`config.mk`:
```
export PLATFORM = ihp-sg13g2
export DESIGN_NAME = level_pump_controller
export DESIGN_NICKNAME = d
export VERILOG_FILES = /design/src/rtl/level_pkg.sv /design/src/rtl/switch_debounce.sv /design/src/rtl/level_pump_controller.sv
export SDC_FILE = /design/constraint.sdc
export NUM_CORES = 1
export LEC_CHECK = 0
export BUFFER_PORTS_ARGS = -buffer_cell sg13g2_buf_2
export CORE_MARGIN = 20
export CORE_UTILIZATION = 49
export CTS_BUF_LIST = sg13g2_buf_2 sg13g2_buf_4 sg13g2_buf_8
export DETAILED_ROUTE_END_ITERATION = 16
export PLACE_DENSITY = 0.66
export REMOVE_ABC_BUFFERS = 1
export SYNTH_ARGS = -nofsm -noshare
export SYNTH_HDL_FRONTEND = slang
export SYNTH_SLANG_ARGS = --single-unit
```
`constraint.sdc`:
```
create_clock -name Clk -period 3 [get_ports Clk]
set_input_delay 0.6 -clock Clk [delete_from_list [all_inputs] [get_ports Clk]]
set_output_delay 0.6 -clock Clk [all_outputs]
set_load 0.05 [all_outputs]
```
`src/rtl/level_pkg.sv`:
```
// Shared definitions for the tank level / pump controller: state encoding,
// level geometry and small helpers for reasoning about the switch vector.
package level_pkg;

    typedef enum logic [1:0] {
        IDLE,
        FILL,
        FULL,
        FAULT
    } state_t;

    localparam int NUM_LEVELS = 6;
    localparam int LEVEL_W    = 3;

    // Number of covered level switches in a vector.
    function automatic logic [LEVEL_W-1:0] countLevels(input logic [NUM_LEVELS-1:0] vec);
        logic [LEVEL_W-1:0] total;
        total = '0;
        for (int i = 0; i < NUM_LEVELS; i++) begin
            total = total + {{(LEVEL_W-1){1'b0}}, vec[i]};
        end
        return total;
    endfunction

    // True when the vector is a gap-free thermometer code of 'cnt' ones.
    function automatic logic isThermometer(input logic [NUM_LEVELS-1:0] vec,
                                           input logic [LEVEL_W-1:0]    cnt);
        logic [NUM_LEVELS-1:0] mask;
        for (int i = 0; i < NUM_LEVELS; i++) begin
            mask[i] = (i < int'(cnt));
        end
        return (vec == mask);
    endfunction

endpackage

```
`src/rtl/switch_debounce.sv`:
```
// Single-bit input conditioner: two-flop synchronizer followed by a
// stability counter. The output only follows the input after it has
// disagreed with the current output for DEBOUNCE_CYCLES consecutive cycles.
module switch_debounce
    import level_pkg::*;
#(
    parameter int DEBOUNCE_CYCLES = 50000
) (
    input  logic i_clk,
    input  logic i_rst_n,
    input  logic i_raw,
    output logic o_stable
);

    localparam int              CNT_W   = $clog2(DEBOUNCE_CYCLES);
    localparam logic [CNT_W-1:0] CNT_MAX = CNT_W'(DEBOUNCE_CYCLES - 1);

    logic             r_meta;
    logic             r_sync;
    logic             r_stable;
    logic [CNT_W-1:0] r_count;

    // Bring the asynchronous board input into the clock domain.
    always_ff @(posedge i_clk or negedge i_rst_n) begin
        if (!i_rst_n) begin
            r_meta <= 1'b0;
            r_sync <= 1'b0;
        end else begin
            r_meta <= i_raw;
            r_sync <= r_meta;
        end
    end

    // Count consecutive disagreement; accept the new value once it has held long enough.
    always_ff @(posedge i_clk or negedge i_rst_n) begin
        if (!i_rst_n) begin
            r_stable <= 1'b0;
            r_count  <= '0;
        end else if (r_sync == r_stable) begin
            r_count <= '0;
        end else if (r_count == CNT_MAX) begin
            r_stable <= r_sync;
            r_count  <= '0;
        end else begin
            r_count <= r_count + 1'b1;
        end
    end

    assign o_stable = r_stable;

endmodule

```
`src/rtl/level_pump_controller.sv`:
```
// Tank level pump controller: debounces the six level switches and the
// operator acknowledge, checks that the switches form a plausible
// thermometer pattern, and runs the fill/hold/fault sequencing that drives
// the pump and the Red/Green indicators.
module level_pump_controller
    import level_pkg::*;
#(
    parameter int DEBOUNCE_CYCLES = 50000,
    parameter int LOW_LEVEL       = 2,
    parameter int HIGH_LEVEL      = 6,
    parameter int FILL_TIMEOUT    = 50000000,
    parameter int BLINK_CYCLES    = 25000000
) (
    input  logic                  Clk,
    input  logic                  Reset_n,
    input  logic [NUM_LEVELS-1:0] Sw,
    input  logic                  Ack,
    output logic                  Pump,
    output logic                  Red,
    output logic                  Green,
    output logic [LEVEL_W-1:0]    Level,
    output logic                  Fault,
    output logic [NUM_LEVELS-1:0] Stable
);

    localparam int                 TMO_W     = $clog2(FILL_TIMEOUT);
    localparam logic [TMO_W-1:0]   TMO_MAX   = TMO_W'(FILL_TIMEOUT - 1);
    localparam int                 BLINK_W   = $clog2(BLINK_CYCLES);
    localparam logic [BLINK_W-1:0] BLINK_MAX = BLINK_W'(BLINK_CYCLES - 1);
    localparam logic [LEVEL_W-1:0] LOW_L     = LEVEL_W'(LOW_LEVEL);
    localparam logic [LEVEL_W-1:0] HIGH_L    = LEVEL_W'(HIGH_LEVEL);

    logic [NUM_LEVELS-1:0] w_stable;
    logic                  w_ackSync;
    logic [LEVEL_W-1:0]    w_count;
    logic                  w_levelUp;
    state_t                w_nextState;

    logic [LEVEL_W-1:0]    r_level;
    logic [LEVEL_W-1:0]    r_levelPrev;
    logic                  r_valid;
    state_t                r_state;
    logic [TMO_W-1:0]      r_fillCount;
    logic [BLINK_W-1:0]    r_blinkCount;
    logic                  r_pump;
    logic                  r_red;
    logic                  r_green;
    logic                  r_fault;

    for (genvar g = 0; g < NUM_LEVELS; g++) begin : g_switch
        switch_debounce #(
            .DEBOUNCE_CYCLES(DEBOUNCE_CYCLES)
        ) u_switchDebounce (
            .i_clk   (Clk),
            .i_rst_n (Reset_n),
            .i_raw   (Sw[g]),
            .o_stable(w_stable[g])
        );
    end

    switch_debounce #(
        .DEBOUNCE_CYCLES(DEBOUNCE_CYCLES)
    ) u_ackDebounce (
        .i_clk   (Clk),
        .i_rst_n (Reset_n),
        .i_raw   (Ack),
        .o_stable(w_ackSync)
    );

    assign w_count   = countLevels(w_stable);
    assign w_levelUp = (r_level > r_levelPrev);

    // Register the level count and pattern check together so they always describe the same snapshot.
    always_ff @(posedge Clk or negedge Reset_n) begin
        if (!Reset_n) begin
            r_level     <= '0;
            r_levelPrev <= '0;
            r_valid     <= 1'b1;
        end else begin
            r_level     <= w_count;
            r_levelPrev <= r_level;
            r_valid     <= isThermometer(w_stable, w_count);
        end
    end

    // Dry-run timer: counts cycles in FILL since entry or since the level last rose.
    always_ff @(posedge Clk or negedge Reset_n) begin
        if (!Reset_n) begin
            r_fillCount <= '0;
        end else if (r_state != FILL || w_levelUp) begin
            r_fillCount <= '0;
        end else begin
            r_fillCount <= r_fillCount + 1'b1;
        end
    end

    // Next-state rules; a bad pattern beats the timeout, which beats the level thresholds.
    always_comb begin
        w_nextState = r_state;
        case (r_state)
            IDLE: begin
                if (!r_valid)                w_nextState = FAULT;
                else if (r_level <= LOW_L)   w_nextState = FILL;
                else if (r_level >= HIGH_L)  w_nextState = FULL;
            end
            FILL: begin
                if (!r_valid)                    w_nextState = FAULT;
                else if (r_fillCount == TMO_MAX) w_nextState = FAULT;
                else if (r_level >= HIGH_L)      w_nextState = FULL;
            end
            FULL: begin
                if (!r_valid)                w_nextState = FAULT;
                else if (r_level < HIGH_L)   w_nextState = IDLE;
            end
            FAULT: begin
                if (w_ackSync && r_valid)    w_nextState = IDLE;
            end
            default: w_nextState = IDLE;
        endcase
    end

    // State register with outputs decoded from the next state, including the fault blink.
    always_ff @(posedge Clk or negedge Reset_n) begin
        if (!Reset_n) begin
            r_state      <= IDLE;
            r_pump       <= 1'b0;
            r_red        <= 1'b0;
            r_green      <= 1'b1;
            r_fault      <= 1'b0;
            r_blinkCount <= '0;
        end else begin
            r_state <= w_nextState;
            r_pump  <= (w_nextState == FILL);
            r_green <= (w_nextState == IDLE) || (w_nextState == FILL);
            r_fault <= (w_nextState == FAULT);
            if (w_nextState == FAULT && r_state == FAULT) begin
                if (r_blinkCount == BLINK_MAX) begin
                    r_blinkCount <= '0;
                    r_red        <= ~r_red;
                end else begin
                    r_blinkCount <= r_blinkCount + 1'b1;
                end
            end else begin
                r_blinkCount <= '0;
                r_red        <= (w_nextState == FULL) || (w_nextState == FAULT);
            end
        end
    end

    assign Pump   = r_pump;
    assign Red    = r_red;
    assign Green  = r_green;
    assign Fault  = r_fault;
    assign Level  = r_level;
    assign Stable = w_stable;

endmodule

```
==> reports/results.tsv, run 1 <==
metric	value	unit
hp-start	g_switch[5].u_switchDebounce.r_meta	
timing.rr.start	r_blinkCount[18]	
cp_max_fo	8	
drc	0	
hold_viol_final	0	
synth_seq_area_share	55.8	%
io_pins	22	
worst_hold_slack	0.191	ns
end_kind	flip-flop	
drive_above_1_share	9.72	%
violations	max-fanout violations	
die-area	51900	um^2
core	34100	um^2
die_y	228	um
setup_tns	0	ns
start_util	50.8	%
synth-seq-cells	197	
synth.distinct_cells	33	
fillers	1852	
grt_max_degree	17	
place_inst	964	
grt_pass1_wl	36.9	mm
clock-root-buffer	buf_8	
hpwl	15.9	mm
hp-class	flip-flop to flip-flop	
grt_pass1_vias	6269	
setup-violations-final	0	
yosys_most_used_dff	dfrbpq_1	
period_minus_slack	1.47	ns
cts_resized	0	
drt-initial-drc-count	206	
wl	21.9	mm
clkLatencyLatePin	0.30	ns
yosysWarnings	1	
row_count	48	
nWellTaps	0	
cts_setup_buffers	0	
syn2layout_area_growth	7.16	%
track_usage	5.85	%
setup_slack	1.53	ns
final_common_cell	dfrbpq_1	
layout_common_cells	dfrbpq_1 (197), nor2_1 (176), xnor2_1 (96), xor2_1 (71), nand2_1 (70)	
rsz0062_at_grt	false	
grt_overflow	0	
syn_inst	943	
power_density	301	nW/um^2
drtPass1Iterations	4	
holdPathStages	0	
worst_hold_path.endpoint	g_switch[5].u_switchDebounce.r_sync	
critPathArrivalTime	1.65	ns
cts_made_buffers	49	
place_ws	1.34	ns
cts-htree-levels	5	
clock_skew	0.00731	ns
tightest_slew	0.406	ns
antenna_found_initial	0	
holdBufCountCts	0	
fin_util	54.4	%
timing.slew.headroom	83.8	%
die_width	228	um
start_kind	flip-flop	
io_buffers	21	
leakage	1060	nW
cts_sinks	197	
worst-r2r-cell-count	6	
num_vias	5991	
cts_buffer_depth	3	
outcome	finished, violations left	
post-route-period-util	49.2	%
synth_area	17300	um^2
worstPathRequired	3.17	ns
diodes	0	
reg2reg_to	r_blinkCount[24]	
clkSlewWorstSetupHoldPaths	0.03	ns
fanout_violations	1	
avgViaCountPerCell	5.89	
layoutNonFillerInstCount	1018	
gp_congestion	0.481	
antenna_left	0	
maxCapViolations	0	
avgSynthCellArea	18.3	um^2
slew_violations	0	
crit_type	flip-flop to flip-flop	
r2r_setup_slack	1.53	ns
max_freq	0.678	GHz
cts_tree	done	
detail_route.wl_per_cell	21.5	um
peakVddDrop	5.01	mV
nets	1024	
## per-layer routing
layer | vias up | routed length (um) | global-route usage [%]
Metal3 | 38 | 9250 | 9.27
Metal5 | - | 0 | 0
Metal4 | 0 | 239 | 0
Metal2 | 2555 | 12400 | 14.7
Metal1 | 3398 | - | -
## metrics by stage
step / cell area [um^2] / power [mW]
CTS: 18500 / 5.61
floorplan: 16800 / 3.65
detailed placement: 17300 / 3.71
finish: 18500 / 5.57
global route: 18500 / 5.73
global placement: 17300 / 3.71
## state kept, by name, indices dropped and copies added (netlist names), 2 cells and up
name                                count
r_state                                 2
g_switch.u_switchDebounce.r_meta        6
r_levelPrev                             3
g_switch.u_switchDebounce.o_stable      6
r_fillCount                            26
g_switch.u_switchDebounce.r_count      96
g_switch.u_switchDebounce.r_sync        6
r_blinkCount                           25
u_ackDebounce.r_count                  16
Level                                   3
## cells in the mapped netlist (3+ instances only)
cell,count,area [um^2]
dfrbpq_1,197,9650
buf_8,5,118
o21ai_1,9,81.6
mux2_1,8,145
buf_2,11,99.8
nor2_1,176,1280
nand2_1,70,508
nand4_1,38,414
buf_1,30,218
or2_1,6,54.4
a21oi_1,6,54.4
nor3_1,34,308
nor4_2,11,240
buf_4,7,102
nor4_1,18,196
nand2b_1,13,118
nor2_2,12,131
and2_1,11,99.8
and4_1,15,218
xnor2_1,96,1390
nor3_2,4,65.3
xor2_1,71,1030
nand3_1,38,345
inv_1,41,223
nand3b_1,3,38.1
## final cells by class
cell class,instances,area (um^2),area share (%)
Clock inverter,5,27.2,0.147
Clock buffer,49,1160,6.24
Multi-Input combinational cell,652,6880,37.1
Timing Repair Buffer,74,591,3.19
Inverter,41,223,1.20
Sequential cell,197,9650,52.1
## power by group
part,internal (mW),total (mW),switching (mW)
clock,1.20,1.90,0.697
combinational,0.0259,0.0817,0.0557
sequential,3.58,3.59,0.0185
## logic make-up after synthesis
group | synth area share [%]
multiplexers | 0.839
AND/OR/NAND/NOR | 23.7
XOR/XNOR | 14.0
buffers and inverters | 4.40
flip-flops | 55.8
AO/OA/AOI/OAI | 1.23
## worst max-delay path, stage by stage (launching register included)
cell and delay [ns]:
dfrbpq_1 0.22, nand4_1 0.24, or2_1 0.20, nor4_2 0.19, nand2b_2 0.17, buf_1 0.24, nor2_1 0.09
## worst max-delay path by stage
stage / start / endpoint / cells past startpoint
final: r_blinkCount[18] / r_blinkCount[24] / 6
after CTS: r_blinkCount[18] / r_blinkCount[24] / 6
after global routing: g_switch[1].u_switchDebounce.r_count[0] / g_switch[1].u_switchDebounce.r_count[8] / 5
after global placement: Reset_n / u_ackDebounce.r_count[14] / 5
after detailed placement: Reset_n / u_ackDebounce.r_count[14] / 5
after floorplan: r_blinkCount[0] / r_blinkCount[19] / 5
Note: power is estimated with default switching activity, not from simulation.
==> run 2: changes to the inputs <==
- clock period: 3 -> 1.47 ns (I/O delays scaled with it)
==> reports/results.tsv, run 2 (same netlist as run 1, synthesis figures left out) <==
metric	value	unit	change
layoutNonFillerInstCount	1034		+1.6%
period_minus_slack	1.30	ns	-0.178 ns
post-route-period-util	88.2	%	+39 points
nets	1040		+1.6%
cts_sinks	197		unchanged
drive_above_1_share	10.8	%	+1.1 points
p_comb_share	1.6	%	about the same
cts_made_buffers	49		unchanged
drtPass1Iterations	4		unchanged
drc	0		unchanged
drt-metal2-wl	12.1	mm	-2.5%
leakage	1050	nW	-0.46%
cts_resized	0		unchanged
violations	max-fanout violations		
die-area	51900	um^2	unchanged
seqPwrFrac	64.3	%	-0.2 points
setup_tns	0	ns	unchanged
clkSlewWorstSetupHoldPaths	0.03	ns	about the same
setup_slack	0.173	ns	-1.35 ns
place_inst	980		+1.7%
worstPathRequired	1.66	ns	-1.51 ns
timing.rr.start	u_ackDebounce.r_count[0]		
power_density	610	nW/um^2	+100%
peakVddDrop	9.40	mV	+88%
die_y	228	um	unchanged
clkLatencyLatePin	0.31	ns	about the same
r2r_setup_slack	0.17	ns	-1.35 ns
top_regs	g_switch.u_switchDebounce.r_count: 96 flops, r_fillCount: 26 flops, r_blinkCount: 25 flops		
holdPathStages	1		+1
worst_hold_path.endpoint	g_switch[3].u_switchDebounce.r_meta		
place_ws	0.180	ns	-1.16 ns
detail_route.wl_per_cell	20.9	um	-2.9%
cts_tree	done		
rsz0062_at_grt	false		
io_buffers	21		unchanged
hp-class	input pin to flip-flop		
grt_pass1_wl	36.8	mm	-0.31%
maxCapViolations	0		unchanged
wl	21.6	mm	-1.4%
crit_type	flip-flop to flip-flop		
end_kind	flip-flop		
outcome	finished, violations left		
critPathArrivalTime	1.48	ns	-0.17 ns
antenna_left	0		unchanged
diodes	0		unchanged
cp_max_fo	7		-1
syn2layout_area_growth	8.16	%	
regMostFlops	g_switch.u_switchDebounce.r_count		
slew_violations	0		unchanged
p_sw	1.60	mW	+110%
metal4_length	102	um	-57%
pwr-share-clk	34.2	%	about the same
gp_congestion	0.481		about the same
route.metal3.wl	9.39	mm	+1.4%
hpwl	15.6	mm	-1.7%
reg2reg_to	u_ackDebounce.r_count[13]		
core	34100	um^2	unchanged
track_usage	5.76	%	-0.093 points
setup-violations-final	0		unchanged
drt-initial-drc-count	231		+12%
antenna_found_initial	0		unchanged
p_total	11.4	mW	+100%
num_vias	6124		+2.2%
holdBufCountCts	0		unchanged
hp-start	Sw[3]		
die_width	228	um	unchanged
layout_common_cells	dfrbpq_1 (197), nor2_1 (176), xnor2_1 (96), xor2_1 (71), nand2_1 (70)		
grt_max_degree	17		unchanged
start_kind	flip-flop		
grt_overflow	0		unchanged
fanout_violations	1		unchanged
timing.slew.headroom	86.8	%	+3.0 points
swShare	14.0	%	+0.17 points
worst_hold_slack	0.0735	ns	-0.117 ns
max_freq	0.771	GHz	+14%
avgViaCountPerCell	5.92		+0.64%
final_common_cell	dfrbpq_1		
hold_viol_final	0		unchanged
grt_pass1_vias	6486		+3.5%
nWellTaps	0		unchanged
cts-htree-levels	5		unchanged
clock_skew	0.00644	ns	-0.000868 ns
cts_setup_buffers	0		unchanged
io_pins	22		unchanged
intPower	9.81	mW	+100%
tightest_slew	0.332	ns	-0.0746 ns
start_util	50.8	%	unchanged
row_count	48		unchanged
clock-root-buffer	buf_8		
worst-r2r-cell-count	5		-1
cts_buffer_depth	3		unchanged
largest_reg_flops	96		unchanged
-- run 2: changes by cell type in the layout (fill, tap and decap cells not counted) --
cell   delta
buf_4     +1
buf_8     +2
buf_1     +3
buf_2    +10
-- run 2: power by group through the flow --
stage / logic (mW) / clock network (mW) / registers, mW
2_1_floorplan: 0.0585 / 0 / 7.39
3_3_place_gp: 0.182 / 0 / 7.39
3_5_place_dp: 0.183 / 0 / 7.40
4_1_cts: 0.184 / 3.97 / 7.33
5_1_grt: 0.202 / 4.20 / 7.33
6_report: 0.179 / 3.90 / 7.33
-- run 2: worst max-delay path by stage --
stage | cells past startpoint | slack (ns) | startpoint | end
floorplan | 5 | 0.06 | r_blinkCount[0] | r_blinkCount[19]
global placement | 5 | 0.19 | u_ackDebounce.r_count[1] | u_ackDebounce.r_count[15]
detailed placement | 6 | 0.18 | r_blinkCount[8] | r_blinkCount[24]
CTS | 6 | 0.17 | r_blinkCount[8] | r_blinkCount[24]
global route | 6 | 0.04 | r_blinkCount[8] | r_blinkCount[24]
finish | 5 | 0.17 | u_ackDebounce.r_count[0] | u_ackDebounce.r_count[13]
-- run 2: per-stage QoR --
step           instance area, um^2  utilization [%]
2_1_floorplan                16800                -
3_3_place_gp                 17500             51.4
3_5_place_dp                 17500             51.4
4_1_cts                      18700             54.9
5_1_grt                      18700             54.9
6_report                     18700             54.9
-- run 2: layout make-up --
class                           instances  area [um^2]
Clock inverter                          5         27.2
Sequential cell                       197         9650
Multi-Input combinational cell        652         6880
Clock buffer                           49         1160
Timing Repair Buffer                   90          766
Fill cell                            1837        15300
Inverter                               41          223
-- run 2: worst max-delay path, cell delays in order, from the launching register on --
cell and delay (ns):
dfrbpq_1 0.22, and4_1 0.23, nand4_1 0.33, nor4_1 0.21, xnor2_1 0.14, nor2_1 0.04
-- run 2: layer usage --
metal	vias up	GRT usage [%]	share of wire, %
Metal1	3438	-	-
Metal2	2662	14.5	56
Metal3	24	9.09	43
Metal4	0	0	0.47
Metal5	-	0	0
==> run 3: changes to the inputs <==
- CELL_PAD_IN_SITES_DETAIL_PLACEMENT: default -> 1
- CELL_PAD_IN_SITES_GLOBAL_PLACEMENT: default -> 2
- CORE_UTILIZATION: 49 -> 44
- PLACE_DENSITY: 0.66 -> 0.8
==> reports/results.tsv, run 3 (same netlist as run 1, synthesis figures left out) <==
metric	value	unit	change
gp_congestion	0.484		+0.60%
nets	1053		+1.3%
hp-class	input pin to flip-flop		
avgViaCountPerCell	6.00		+1.3%
cts_sinks	197		unchanged
power_density	609	nW/um^2	-0.11%
route.metal3.wl	11.0	mm	+18%
leakage	1210	nW	+15%
end_kind	flip-flop		
cts-htree-levels	5		unchanged
start_kind	flip-flop		
maxCapViolations	0		unchanged
top_regs	g_switch.u_switchDebounce.r_count: 96 flops, r_fillCount: 26 flops, r_blinkCount: 25 flops		
core	38100	um^2	+12%
drtPass1Iterations	4		unchanged
regMostFlops	g_switch.u_switchDebounce.r_count		
crit_type	flip-flop to flip-flop		
post-route-period-util	89.5	%	+1.3 points
worstPathRequired	1.65	ns	about the same
peakVddDrop	10.5	mV	+12%
cp_max_fo	5		-2
die-area	56800	um^2	+9.3%
timing.slew.headroom	88.6	%	+1.8 points
diodes	0		unchanged
cts_buffer_depth	3		unchanged
placed_area	17600	um^2	+0.60%
clock-root-buffer	buf_8		
r2r_setup_slack	0.15	ns	-0.02 ns
outcome	finished, violations left		
rsz0062_at_grt	false		
antenna_left	0		unchanged
track_usage	6.00	%	+0.24 points
die_width	238	um	+4.6%
detail_route.wl_per_cell	23.7	um	+13%
clock_skew	0.00638	ns	-0.0000588 ns
io_buffers	21		unchanged
cts_tree	done		
grt_overflow	0		unchanged
setup_slack	0.155	ns	-0.0187 ns
metal4_length	53	um	-48%
cts_made_buffers	49		unchanged
nWellTaps	0		unchanged
num_vias	6280		+2.5%
grt_max_degree	17		unchanged
slew_violations	0		unchanged
tightest_slew	0.286	ns	-0.0456 ns
grt_pass1_vias	7010		+8.1%
critPathArrivalTime	1.50	ns	+0.02 ns
syn2layout_area_growth	8.77	%	
p_total	11.5	mW	+0.45%
final_common_cell	dfrbpq_1		
cts_setup_buffers	0		unchanged
drc	0		unchanged
start_util	45.4	%	-5.4 points
fanout_violations	1		unchanged
clkLatencyLatePin	0.31	ns	about the same
place_ws	0.167	ns	-0.0127 ns
drt-initial-drc-count	247		+6.9%
max_freq	0.760	GHz	-1.4%
hold_viol_final	0		unchanged
row_count	51		+6.3%
drive_above_1_share	11.0	%	+0.15 points
setup-violations-final	0		unchanged
hpwl	18.1	mm	+16%
io_pins	22		unchanged
largest_reg_flops	96		unchanged
wl	24.8	mm	+15%
fin_util	49.3	%	-5.6 points
grt_pass1_wl	42.0	mm	+14%
die_y	238	um	+4.6%
cts_resized	0		unchanged
drt-metal2-wl	13.7	mm	+13%
clkSlewWorstSetupHoldPaths	0.03	ns	about the same
holdBufCountCts	0		unchanged
fillers	2440		+33%
violations	max-fanout violations		
antenna_found_initial	0		unchanged
layout_common_cells	dfrbpq_1 (197), nor2_1 (176), xnor2_1 (96), xor2_1 (71), nand2_1 (70)		
design_area	18800	um^2	+0.56%
setup_tns	0	ns	unchanged
period_minus_slack	1.32	ns	+0.0187 ns
## run 3: critical path, stage by stage (launching register included)
cell	delay [ns]
dfrbpq_1	0.22
nand4_1	0.26
nor4_2	0.33
nand4_1	0.20
xor2_1	0.14
nor2_2	0.05
## run 3: layout make-up
class / count / area [um^2] / area share (%)
multi-input combinational: 652 / 6880 / 36.6
sequential: 197 / 9650 / 51.3
inverter: 41 / 223 / 1.19
clock buffer: 49 / 1160 / 6.15
timing repair buffer: 103 / 871 / 4.63
clock inverter: 5 / 27.2 / 0.145
## run 3: metrics by stage
step / std cells / hold slack, ns
2_1_floorplan: 890 / 0.184
3_3_place_gp: 992 / 0.185
3_5_place_dp: 993 / 0.185
4_1_cts: 1047 / 0.0405
5_1_grt: 1047 / 0.0214
6_report: 1047 / 0.0713
## run 3: layer usage
layer   GRT usage [%]  vias to the layer above  part of all wire [%]
Metal1              -                     3458                     -
Metal2           14.7                     2806                    55
Metal3           9.84                       16                    45
Metal4              0                        0                  0.21
Metal5              0                        -                     0
## run 3: path summary, 6_finish.rpt
check	endpoint	startpoint	depth (start not counted)
worst max-delay path	g_switch[1].u_switchDebounce.r_count[15]	g_switch[1].u_switchDebounce.r_count[0]	5
worst min register to register	u_ackDebounce.r_sync	u_ackDebounce.r_meta	0
max in group asynchronous	g_switch[3].u_switchDebounce.r_sync	Reset_n	5
worst min-delay path	g_switch[3].u_switchDebounce.r_meta	Sw[3]	1
worst max register to register	g_switch[1].u_switchDebounce.r_count[15]	g_switch[1].u_switchDebounce.r_count[0]	5
min in group asynchronous	g_switch[0].u_switchDebounce.r_count[7]	Reset_n	1
## run 3: power breakdown
group          internal, mW  switching (mW)  total (mW)
Sequential             7.30          0.0385        7.34
Combinational        0.0667           0.122       0.189
Clock                  2.45            1.48        3.94
Total                  9.82            1.65        11.5
